File: config.mk
export PLATFORM = asap7
export DESIGN_NAME = sdram_arbiter
export DESIGN_NICKNAME = d
export VERILOG_FILES = /design/src/rtl/sdram_arbiter.sv
export SDC_FILE = /design/constraint.sdc
export NUM_CORES = 1
export LEC_CHECK = 0
export BUFFER_PORTS_ARGS = -buffer_cell BUFx2_ASAP7_75t_R
export CAP_MARGIN = 20
export CORE_MARGIN = 1
export CORE_UTILIZATION = 35
export CORNER = TC
export DETAILED_ROUTE_END_ITERATION = 8
export PLACE_DENSITY_LB_ADDON = 0.12
export SYNTH_ARGS = -nofsm -noshare
export SYNTH_HDL_FRONTEND = slang
export SYNTH_SLANG_ARGS = --single-unit
export TNS_END_PERCENT = 30
File: constraint.sdc
# times in ps, capacitances in fF
create_clock -name i_clk -period 671 [get_ports i_clk]
set_clock_uncertainty 5 [all_clocks]
set_input_delay 134.2 -clock i_clk [delete_from_list [all_inputs] [get_ports i_clk]]
set_output_delay 134.2 -clock i_clk [all_outputs]
set_load 2 [all_outputs]
File: src/rtl/sdram_arbiter.sv
// sdram_arbiter: registered, transaction-locked arbiter between NUM_PORTS
// cores and a single SDRAM bus master. Fixed-select or round-robin.

// Per-port eligibility and conflict detect.
module sdram_arbiter_port (
  input  logic req_rd,
  input  logic req_wr,
  input  logic masked,
  input  logic sel_ok,
  output logic elig,
  output logic conflict
);
  assign elig     = (req_rd | req_wr) & ~masked & sel_ok;
  assign conflict = req_rd & req_wr;
endmodule

module sdram_arbiter #(
  parameter int NUM_PORTS = 5,
  parameter int ADDR_W    = 23,
  parameter int DATA_W    = 32,
  parameter int ARB_MODE  = 1,
  localparam int SEL_W    = (NUM_PORTS > 1) ? $clog2(NUM_PORTS) : 1
) (
  input  logic                        i_clk,
  input  logic                        i_rst,
  input  logic [SEL_W-1:0]            i_mode_sel,
  input  logic [NUM_PORTS-1:0]        req_read,
  input  logic [NUM_PORTS-1:0]        req_write,
  input  logic [NUM_PORTS*ADDR_W-1:0] req_addr,
  input  logic [NUM_PORTS*DATA_W-1:0] req_writedata,
  output logic [DATA_W-1:0]           req_readdata,
  output logic [NUM_PORTS-1:0]        req_finished,
  output logic                        sdram_read,
  output logic                        sdram_write,
  output logic [ADDR_W-1:0]           sdram_addr,
  output logic [DATA_W-1:0]           sdram_writedata,
  input  logic [DATA_W-1:0]           sdram_readdata,
  input  logic                        sdram_finished,
  output logic [NUM_PORTS-1:0]        o_grant,
  output logic                        o_busy,
  output logic                        o_err
);
  typedef enum logic {IDLE, BUSY} state_t;

  state_t                          state, state_d;
  logic [SEL_W-1:0]                last_grant, last_d;
  logic [NUM_PORTS-1:0]            mask_oh, mask_d;
  logic [NUM_PORTS-1:0]            elig, conflict, sel_ok;
  logic [NUM_PORTS-1:0][ADDR_W-1:0] addr_arr;
  logic [NUM_PORTS-1:0][DATA_W-1:0] wdata_arr;

  logic [NUM_PORTS-1:0] grant_d, fin_d;
  logic                 rd_d, wr_d, err_d;
  logic [ADDR_W-1:0]    addr_d;
  logic [DATA_W-1:0]    wdata_d, rdata_d;
  logic                 found;
  logic [SEL_W-1:0]     win_idx;

  assign addr_arr  = req_addr;
  assign wdata_arr = req_writedata;

  for (genvar k = 0; k < NUM_PORTS; k++) begin : g_port
    // In fixed mode only the selected port may compete.
    assign sel_ok[k] = (ARB_MODE != 0) || (i_mode_sel == SEL_W'(k));
    sdram_arbiter_port u_port (
      .req_rd   (req_read[k]),
      .req_wr   (req_write[k]),
      .masked   (mask_oh[k]),
      .sel_ok   (sel_ok[k]),
      .elig     (elig[k]),
      .conflict (conflict[k])
    );
  end

  // Next-state and next-output computation; all outputs are registered below.
  always_comb begin
    int idx;
    state_d = state;
    last_d  = last_grant;
    mask_d  = '0;
    grant_d = o_grant;
    fin_d   = '0;
    rd_d    = sdram_read;
    wr_d    = sdram_write;
    addr_d  = sdram_addr;
    wdata_d = sdram_writedata;
    rdata_d = req_readdata;
    err_d   = o_err | (|conflict);
    found   = 1'b0;
    win_idx = '0;
    idx     = 0;
    case (state)
      IDLE: begin
        // Rotating search starting just after the previous winner.
        for (int i = 1; i <= NUM_PORTS; i++) begin
          idx = (int'(last_grant) + i) % NUM_PORTS;
          if (!found && elig[idx]) begin
            found   = 1'b1;
            win_idx = SEL_W'(idx);
          end
        end
        if (found) begin
          state_d          = BUSY;
          last_d           = win_idx;
          grant_d          = '0;
          grant_d[win_idx] = 1'b1;
          addr_d           = addr_arr[win_idx];
          wdata_d          = wdata_arr[win_idx];
          // Read+write together is treated as a write.
          wr_d             = req_write[win_idx];
          rd_d             = req_read[win_idx] & ~req_write[win_idx];
        end
      end
      BUSY: begin
        if (sdram_finished) begin
          state_d = IDLE;
          rd_d    = 1'b0;
          wr_d    = 1'b0;
          if (sdram_read) rdata_d = sdram_readdata;
          fin_d   = o_grant;
          mask_d  = o_grant;
          grant_d = '0;
        end
      end
      default: state_d = IDLE;
    endcase
  end

  // State and output registers with synchronous reset.
  always_ff @(posedge i_clk) begin
    if (i_rst) begin
      state           <= IDLE;
      last_grant      <= SEL_W'(NUM_PORTS - 1);
      mask_oh         <= '0;
      o_grant         <= '0;
      req_finished    <= '0;
      sdram_read      <= 1'b0;
      sdram_write     <= 1'b0;
      sdram_addr      <= '0;
      sdram_writedata <= '0;
      req_readdata    <= '0;
      o_busy          <= 1'b0;
      o_err           <= 1'b0;
    end else begin
      state           <= state_d;
      last_grant      <= last_d;
      mask_oh         <= mask_d;
      o_grant         <= grant_d;
      req_finished    <= fin_d;
      sdram_read      <= rd_d;
      sdram_write     <= wr_d;
      sdram_addr      <= addr_d;
      sdram_writedata <= wdata_d;
      req_readdata    <= rdata_d;
      o_busy          <= (state_d == BUSY);
      o_err           <= err_d;
    end
  end
endmodule

**Yosys cells after proc, flatten, opt, wreduce, memory -nomap -nowiden**

Index checks and enable logic that the tools add are counted.

- Add/sub/neg operators: 5
- Div/mod/pow operators: 5
- $lt $le $gt $ge: 7
- Eq/ne operators: 2
- Multiplexer cells: 52
- Bitwise operators: 25
- Reduce and logical (&&, ||, !) cells: 14

Operator list:

| operator | number |
|---|---|
| < comparator 32 x 5 -> 1 bit, second input constant | 5 |
| remainder unit 32 x 4 -> 32 bit, second input constant | 5 |
| binary-select mux 32 bit (select 3 bit) | 1 |
| binary-select mux 23 bit (select 3 bit) | 1 |
| 2-to-1 mux 32 bit | 1 |
| 2-to-1 mux 1 bit | 28 |
| 2-to-1 mux 23 bit | 1 |
| binary-select mux 1 bit (select 3 bit) | 7 |
| 2-to-1 mux 3 bit | 6 |
| bitwise AND 1 bit | 11 |
| 2-to-1 mux 5 bit | 2 |
| case mux 5 bit (2 select lines) | 1 |
| adder 3 x 2 -> 4 bit, second input constant | 2 |
| adder 3 x 3 -> 4 bit, second input constant | 2 |
| inverter 1 bit | 8 |
| bitwise OR 1 bit | 6 |
| case mux 1 bit (2 select lines) | 3 |
| logical AND 1 bit | 5 |
| OR reduction 5 bit | 1 |
| adder 3 x 1 -> 4 bit, second input constant | 1 |
| logical NOT 1 bit | 4 |
| < comparator 3 x 4 -> 1 bit, second input constant | 1 |
| inequality test 2 bit, second input constant | 2 |
| AND reduction 2 bit | 2 |
| 4 further kinds | 4 |

- Flip-flop bits (word level): 104
- Word-level logic and storage cells: 120

**Logic depth before layout (Yosys ltp)**

Gate-level depths: netlist of run 1.

- Depth in word-level cells: 29
- Mapped depth: 15
- Gate-level depth less buffers: 11

**By module**

From an unflattened synthesis of run 1, not the netlist that was laid out.

- Cell total of the unflattened synthesis: 989
- Area total of the unflattened synthesis: 113.695 µm²

By module, submodules not included:

| module | times used | cells each | area each (µm²) |
|---|---|---|---|
| sdram_arbiter | 1 | 974 | 112.456 |
| sdram_arbiter_port | 5 | 3 | 0.248 |

**Worst setup path before layout of run 1**

Ideal clock, no wire load.

- Path type: input to register
- Start: input port req_read[2]
- End: register sdram_writedata[0]
- Library setup time: 21.2 ps
- Arrival: 528.7 ps
- Required time: 644.8 ps
- Setup slack: 116.0 ps
- Stages: 14
- Cells stage by stage: OAI21x1 > OA211x2 > OR4x1 > OA211x2 > OA211x2 > BUFx3 > AO211x2 > AO211x2 > BUFx3 > BUFx3 > BUFx2 > OA211x2 > OR3x1 > AOI221x1

- Word-level cells in the longest chain between the ends: 25
- Elaborated cells on any way between the ends: 44
- Those cells by class: mux (33); bitwise (2); reduce/logical (9)

RTL lines:

| what | line | RTL |
|---|---|---|
| start: declaration | 27 | `input logic [NUM_PORTS-1:0] req_read,` |
| bitwise OR 1 bit * | 13 | `assign elig = (req_rd \| req_wr) & ~masked & sel_ok;` |
| bitwise AND 1 bit * | 13 |  |
| binary-select mux 1 bit (select 3 bit) | 97 | `if (!found && elig[idx]) begin` |
| 2-to-1 mux 1 bit (not written as such) (2 in a row) | 97 |  |
| 2-to-1 mux 1 bit | 97 |  |
| 2-to-1 mux 1 bit | 92 | `case (state)` |
| logical NOT 1 bit | 97 |  |
| logical AND 1 bit | 97 |  |
| [... 8 more ...] | - |  |
| 2-to-1 mux 1 bit | 97 |  |
| 2-to-1 mux 1 bit | 92 |  |
| logical NOT 1 bit | 97 |  |
| logical AND 1 bit | 97 |  |
| 2-to-1 mux 3 bit | 97 |  |
| 2-to-1 mux 3 bit | 92 |  |
| binary-select mux 32 bit (select 3 bit) | 108 | `wdata_d = wdata_arr[win_idx];` |
| 2-to-1 mux 32 bit (not written as such) | 108 |  |
| end signal: assignment | 153 | `sdram_writedata <= wdata_d;` |
| end: declaration | 36 | `output logic [DATA_W-1:0] sdram_writedata,` |

Every way passes the cells marked *; elsewhere a longest branch is shown, timed or not. The select of a mux whose other input is x is not followed.
A chain may end at the register's enable or synchronous reset.

**Final worst setup path of run 1**

- Start: register last_grant[2]
- End: register sdram_addr[1]

- Word-level cells in the longest chain between the ends: 25
- Elaborated cells on any way between the ends: 52
- Those cells by class: add/sub (5); div (5); mux (33); reduce/logical (9)

RTL lines:

| what | line | RTL |
|---|---|---|
| start: declaration | 46 | `logic [SEL_W-1:0] last_grant, last_d;` |
| start signal: assignment | 133 | `last_grant <= SEL_W'(NUM_PORTS - 1);` |
| start signal: assignment | 146 | `last_grant <= last_d;` |
| adder 3 x 1 -> 4 bit | 96 | `idx = (int'(last_grant) + i) % NUM_PORTS;` |
| remainder unit 32 x 4 -> 32 bit | 96 |  |
| binary-select mux 1 bit (select 3 bit) | 97 |  |
| 2-to-1 mux 1 bit (not written as such) (2 in a row) | 97 |  |
| 2-to-1 mux 1 bit | 97 |  |
| 2-to-1 mux 1 bit | 92 |  |
| logical NOT 1 bit | 97 |  |
| logical AND 1 bit | 97 |  |
| [... 8 more ...] | - |  |
| 2-to-1 mux 1 bit | 97 |  |
| 2-to-1 mux 1 bit | 92 |  |
| logical NOT 1 bit | 97 |  |
| logical AND 1 bit | 97 |  |
| 2-to-1 mux 3 bit | 97 |  |
| 2-to-1 mux 3 bit | 92 |  |
| binary-select mux 23 bit (select 3 bit) | 107 | `addr_d = addr_arr[win_idx];` |
| 2-to-1 mux 23 bit (not written as such) | 107 |  |
| end signal: assignment | 152 | `sdram_addr <= addr_d;` |
| end: declaration | 35 | `output logic [ADDR_W-1:0] sdram_addr,` |

Parallel ways exist; a longest one is shown, timed or not. The select of a mux whose other input is x is not followed.

==> run_results.csv, run 1 <==
group,metric,value,unit
critical_path,path_delay_family,"compound AO/OA/AOI/OAI gates",
critical_path,cp_max_fo,34,
cts,cts_hold_buffers,0,
cts,cts_resized,0,
timing,finalCritPeriodShare,0.900,
place,dpl.hpwl,2870,um
critical_path,critPathKind,"reg -> reg",
floorplanning,die_area,409,um^2
synth,synth.distinct_cells,34,
timing,slew_violations,0,
critical_path,r2r_start,"last_grant[2]$_SDFFE_PP1P_",
cts,cts_buffers,9,
synth,yosysTopAreaCellShare,0.261,
drt,via_count,10600,
finish,area_growth,28.3,%
drt,drc,0,
synth,syn-num-nets,1355,
place,place_congestion,0.581,
cts,cts.sinks,104,
global_routing,use_m4,0.0617,
worst_hold_path,hold_class,"reg -> reg",
critical_path,cp-startpoint,"last_grant[2]$_SDFFE_PP1P_",
global_routing,grt_pass1_wl,5340,um
global_routing,grt_util_m3,0.173,
cts,root_buffer,"BUFx4",
critical_path,crit_arrival,652,ps
drt,ant_nets,0,
critical_path,cpPeakStageDelay,88,ps
power,power_density,10700,nW/um^2
synth,syn_avg_cell_area,0.113,um^2
floorplanning,die_y,20.2,um
drt,m3_length,1440,um
critical_path,crit_slowest_cell,"DFFHQNx1",
timing,timing.fmax,1660,MHz
status,status,"completed",
drt,routedWlPerCell,2.36,um
drt,drt_pass1_iterations,4,
place,numPortBuffers,420,
synth,synth_area_leaders,"DFFHQNx1, OA211x2, NAND2x1",
critical_path,start_kind,"register",
finish,drive_above_1_share,0.469,
power,power,1.59,mW
cts,clk_path_buf_depth,2,
global_routing,grtUsageTotal,0.104,
floorplanning,die_w,20.2,um
timing,finalSetupViolCount,0,
drt,drt_iter0_markers,155,
timing,hold_viol,0,
timing,hold_ws,52.2,ps
finish,diodes,0,
timing,slew_headroom,0.314,
finish,multi_input_area,69.4,um^2
cts,cts_setup_buffers,0,
global_routing,first_global_vias,9963,
global_routing,grtUsagem2,0.229,
cts,cts.reportedPaths.clkPinSlew,34,ps
cts,clock_latency,69,ps
synth,yosysTopAreaCell,"DFFHQNx1",
drt,drt-m2-wl,1360,um
synth,ys.flop_type,"DFFHQNx1",
critical_path,endpoint_kind,"register",
synth,ys_ff_latch,104,
drt,vias_per_cell,6.89,
global_routing,top_usage_layer,"M2",
power,leakage,120,nW
drt,drt-total-wl,3620,um
timing,fin_tns_setup,0,ps
run,cap_viol_max_count,0,
critical_path,crit_path_cell_trace,"INVx1 > OA211x2 > OR4x1 > OA211x2 > OA211x2 > OA211x2 > AOI21x1 > NAND2x1 > BUFx3 > OA211x2 > OR3x1 > AOI221x1",
timing,worst_pin_slew,219,ps
critical_path,cpMostUsedCell,"OA211x2",
synth,yosysSeqAreaShare,0.261,
floorplanning,rows,67,
synth,async_flop_share,0,
floorplanning,pin_count,424,
drt,wl_m4,524,um
worst_hold_path,hold_start,"o_grant[1]$_SDFFE_PP0P_",
global_routing,gr-total-overflow,0,
finish,num-fill-cells,1883,
floorplanning,coreArea,329,um^2
finish,layout.nets,1718,
timing,min_period,604,ps
timing,rsz0062_at_grt,"false",
power,ir_drop,3550,uV
synth,synthCells,1032,
critical_path,crit_required,719,ps
global_routing,grt_max_degree,65,
floorplanning,start_util,0.353,
critical_path,crit_buf_inv,2,
cts,htreeDepth,3,
cts,cts_tree,"done",
synth,synth_area,116,um^2
synth,yosysWarnings,1,
finish,seqCellArea,30.3,um^2
## synth_stat cells, drive strengths merged (4+ instances only)
cell    instances
AND2           11
AND3           15
AO21           16
AO221           4
AOI21          66
AOI211          4
AOI221         57
BUF            95
DFFHQN        104
INV           218
NAND2         157
NOR2           13
OA21           11
OA211         155
OAI21           5
OR2             4
OR3            74
## cells in the final DEF (no fill, tap or decap), drive strengths merged
cell	synthesis	final
BUF	95	457
INV	218	222
NAND2	157	157
OA211	155	155
DFFHQN	104	104
OR3	74	74
AOI21	66	66
AOI221	57	57
AO21	16	16
AND3	15	15
NOR2	13	13
OA21	11	11
AND2	11	11
OAI21	5	5
AO221	4	4
OR2	4	4
AOI211	4	4
AO211	3	3
AO32	3	3
AND4	2	2
AO22	2	2
AOI22	2	2
NAND3	2	2
OA33	2	2
CKINVDC	0	2
AO222	1	1
XOR2	1	1
OR4	1	1
XNOR2	1	1
MAJ	1	1
OA22	1	1
AO31	1	1
## layer usage
layer  vias up  share of wire
M1        4248              -
M2        5350           0.37
M3         722           0.40
M4         240           0.14
M5           2          0.083
M6           0              0
M7           -              0
## metrics by stage
step | util | setup slack, ps | area (um^2) | std cells
after CTS | 0.453 | 72.7 | 149 | 1534
after detailed placement | 0.446 | 48.6 | 147 | 1518
after global placement | 0.446 | 51.1 | 147 | 1518
after floorplan | - | 116 | 116 | 1032
after global routing | 0.453 | 43.7 | 149 | 1534
final | 0.453 | 66.9 | 149 | 1534
## cell type report
cell class                 count  share of cell area
clock buffer                  10             0.00909
clock inverter                 6             0.00733
inverter                     218              0.0639
multi-input combinational    615               0.465
sequential                   104               0.203
tap                          134              0.0262
timing repair buffer         447               0.225
## report_power, final
part	total, mW	switching, mW	leakage (nW)	internal [mW]
sequential	0.333	0.0446	23.3	0.289
clock	0.119	0.0733	2.65	0.0458
combinational	1.14	0.593	94.0	0.549
total	1.59	0.711	120	0.883
## sequential cells by signal, summed over array words and instances (netlist names)
signal	count
mask_oh	5
sdram_addr	23
state	1
o_err	1
o_grant	5
req_readdata	32
last_grant	3
sdram_write	1
sdram_read	1
sdram_writedata	32
## worst paths after layout
check	to	slack, ps	cells past startpoint
max	sdram_addr[1]$_SDFFE_PP0P_	67	12
max reg2reg	sdram_addr[1]$_SDFFE_PP0P_	67	12
min reg2reg	mask_oh[1]$_SDFF_PP0_	52	1
min	mask_oh[1]$_SDFF_PP0_	52	1
## cells by family after synthesis
| family | count (synthesis) | share of synthesized area |
|---|---|---|
| AO/OA/AOI/OAI | 333 | 0.380 |
| XOR/XNOR | 2 | 0.00276 |
| adder cells (fa/ha/maj) | 1 | 0.00113 |
| buffers and inverters | 313 | 0.143 |
| flip-flops | 104 | 0.261 |
| AND/OR/NAND/NOR | 279 | 0.212 |
Power figures use the tool's default switching activity.
==> inputs of run 2 (changes only) <==
ABC_AREA = 1   (was not set)
==> run 2 against run 1 <==
Against the previous run: sequential share of layout area down 0.42 points; design area is 2.1% higher; worst setup slack gained 23 ps; total power up 22%; worst hold slack better by 3.7 ps; critical path type unchanged; critical endpoint is now sdram_read$_SDFFE_PP0P_.
==> run_results.csv, run 2 <==
group,metric,value,unit
status,status,"completed",
drt,ant_nets,0,
global_routing,gr-total-overflow,0,
synth,synth.distinct_cells,31,
critical_path,crit_buf_inv,2,
global_routing,grt_max_degree,67,
critical_path,cp-startpoint,"last_grant[2]$_SDFFE_PP1P_",
cts,cts.reportedPaths.clkPinSlew,42,ps
cts,cts_setup_buffers,0,
critical_path,worst_r2r_path_depth,15,
timing,worst_pin_slew,278,ps
synth,synth_fa_ha_area_frac,0,
floorplanning,rows,68,
critical_path,cp_max_fo,54,
floorplanning,start_util,0.355,
critical_path,timing.rr.end,"sdram_read$_SDFFE_PP0P_",
synth,yosysTopAreaCell,"DFFHQNx1",
timing,min_period,581,ps
critical_path,critPathKind,"reg -> reg",
cts,cts_resized,0,
power,power_density,12800,nW/um^2
critical_path,crit_required,724,ps
synth,syn-num-nets,1412,
finish,area_growth,26.7,%
cts,cts_tree,"done",
drt,vias_per_cell,7.09,
synth,synth_area,120,um^2
critical_path,endpoint_kind,"register",
global_routing,grtUsageTotal,0.112,
timing,hold_viol,0,
cts,cts.sinks,104,
floorplanning,die_y,20.5,um
synth,synth_most_common_cell,"INVx1",
floorplanning,die_area,422,um^2
synth,yosysTopAreaCellShare,0.252,
place,dpl_cell_area,150,um^2
floorplanning,pin_count,424,
place,place_congestion,0.581,
critical_path,rrSetupSlack,90,ps
drt,drt_pass1_iterations,4,
synth,syn_avg_cell_area,0.110,um^2
drt,via_count,11300,
cts,cts_buffers,9,
finish,num-fill-cells,1942,
synth,synth_xor_area_frac,0.00412,
timing,finalSetupViolCount,0,
cts,cts_hold_buffers,0,
finish,final_cell_mix,"BUFx2, INVx1, AO21x1, DFFHQNx1, AOI21x1",
power,ir_drop,5310,uV
place,numPortBuffers,420,
critical_path,crit_path_cell_trace,"XOR2x1 > NOR2x1 > AND2x2 > AOI21x1 > NOR2x2 > NAND2x2 > NOR3x1 > NOR2x2 > BUFx3 > AOI21x1 > OAI21x1 > INVx1 > OAI21x1 > NAND2x1 > AOI21x1",
place,dpl.hpwl,3050,um
synth,yosysWarnings,1,
synth,synth_comb_area_leader,"compound AO/OA/AOI/OAI gates",
critical_path,critical_path.endpoint,"sdram_read$_SDFFE_PP0P_",
floorplanning,coreArea,339,um^2
synth,synth_compound_area_frac,0.381,
drt,drt-total-wl,3970,um
critical_path,crit_slowest_cell,"DFFHQNx1",
critical_path,cpMostUsedCell,"AOI21x1",
timing,hold_ws,55.9,ps
cts,clock_latency,76,ps
timing,setup_slack,89.8,ps
timing,timing.fmax,1720,MHz
critical_path,crit_arrival,634,ps
global_routing,grt_pass1_wl,5910,um
critical_path,cpPeakStageDelay,95,ps
critical_path,r2r_start,"last_grant[2]$_SDFFE_PP1P_",
finish,seqCellArea,30.3,um^2
timing,finalCritPeriodShare,0.866,
finish,fin_cells,1587,
critical_path,path_delay_family,"simple AND/OR/NAND/NOR gates",
place,dp_cells,1571,
drt,drt_iter0_markers,199,
cts,clk_path_buf_depth,2,
power,leakage,127,nW
synth,yosysSeqAreaShare,0.252,
synth,synthCells,1089,
synth,synth-simple-area-share,0.235,
timing,rsz0062_at_grt,"false",
synth,synthTopCellsByCount,"INVx1, AO21x1, DFFHQNx1, AOI21x1, OR3x1",
synth,ys.flop_type,"DFFHQNx1",
timing,slew_violations,0,
finish,multi_input_area,74.7,um^2
finish,top_regs,"req_readdata x32, sdram_writedata x32, sdram_addr x23",
drt,drc,0,
synth,ys_ff_latch,104,
run,cap_viol_max_count,0,
worst_hold_path,hold_class,"reg -> reg",
critical_path,worst-path-stages,15,
finish,final_common_cell,"BUFx2",
cts,htreeDepth,3,
finish,diodes,0,
timing,slew_headroom,0.130,
finish,layout.nets,1769,
timing,fin_tns_setup,0,ps
place,dp_slack,89.2,ps
finish,drive_above_1_share,0.408,
synth,async_flop_share,0,
synth,synth_area_leaders,"DFFHQNx1, AO21x1, AOI21x1",
finish,postLayoutCellArea,152,um^2
floorplanning,die_w,20.5,um
drt,routedWlPerCell,2.50,um
global_routing,first_global_vias,10500,
cts,root_buffer,"BUFx4",
critical_path,start_kind,"register",
## run 2: changes by cell type in the layout (fill, tap and decap cells not counted), sizes merged, moves of 35 or more
| cell | before | now |
|---|---|---|
| AO21 | 16 | 145 |
| AND2 | 11 | 68 |
| INV | 222 | 171 |
| AOI221 | 57 | 1 |
| NAND2 | 157 | 27 |
| OA211 | 155 | 32 |
| AND3 | 15 | 70 |
| AOI21 | 66 | 101 |
| OAI21 | 5 | 64 |
## run 2: per-layer routing
layer,track usage,part of all wire,wire length (um)
M6,0,0,0
M2,0.234,0.36,1450
M4,0.0738,0.14,569
M5,0.0684,0.094,374
M3,0.182,0.40,1580
M7,0,0,0
## run 2: kinds of logic after synthesis
kind of cell | after synthesis
and+or+nand+nor | 304
AOI/OAI and AO/OA | 415
xor gates and xnor gates | 3
buffers and inverters | 263
DFF | 104
## run 2: worst min path at each step
stage,start,end,slack [ps],cells past startpoint
CTS,o_grant[1]$_SDFFE_PP0P_,mask_oh[1]$_SDFF_PP0_,57,2
floorplan,sdram_addr[0]$_SDFFE_PP0P_,sdram_addr[0]$_SDFFE_PP0P_,59,2
finish,o_grant[1]$_SDFFE_PP0P_,mask_oh[1]$_SDFF_PP0_,56,2
global route,o_grant[1]$_SDFFE_PP0P_,mask_oh[1]$_SDFF_PP0_,61,2
global placement,o_grant[2]$_SDFFE_PP0P_,mask_oh[2]$_SDFF_PP0_,59,2
detailed placement,o_grant[1]$_SDFFE_PP0P_,mask_oh[1]$_SDFF_PP0_,59,2
## run 2: worst min-delay path, cell delays in order (launching register included)
cell	delay, ps
DFFHQNx1	54
INVx1	12
AND3x1	17
## run 2: report_power, final
group / switching [mW] / internal [mW] / leakage, nW
clock network: 0.0835 / 0.0350 / 2.48
logic: 0.866 / 0.652 / 101
registers: 0.0329 / 0.275 / 23.3
## run 2: stage by stage
step / power, mW / utilization
final: 1.94 / 0.449
after global routing: 2.03 / 0.449
after CTS: 1.96 / 0.449
after detailed placement: 1.84 / 0.441
after global placement: 1.84 / 0.441
after floorplan: 1.65 / -
## run 2: layout make-up
| class | instances | share of cell area |
|---|---|---|
| clock inverter | 7 | 0.0123 |
| timing repair buffer | 441 | 0.217 |
| inverter | 168 | 0.0498 |
| tap | 136 | 0.0260 |
| multi-input combinational | 722 | 0.490 |
| clock buffer | 9 | 0.00603 |
| sequential | 104 | 0.199 |
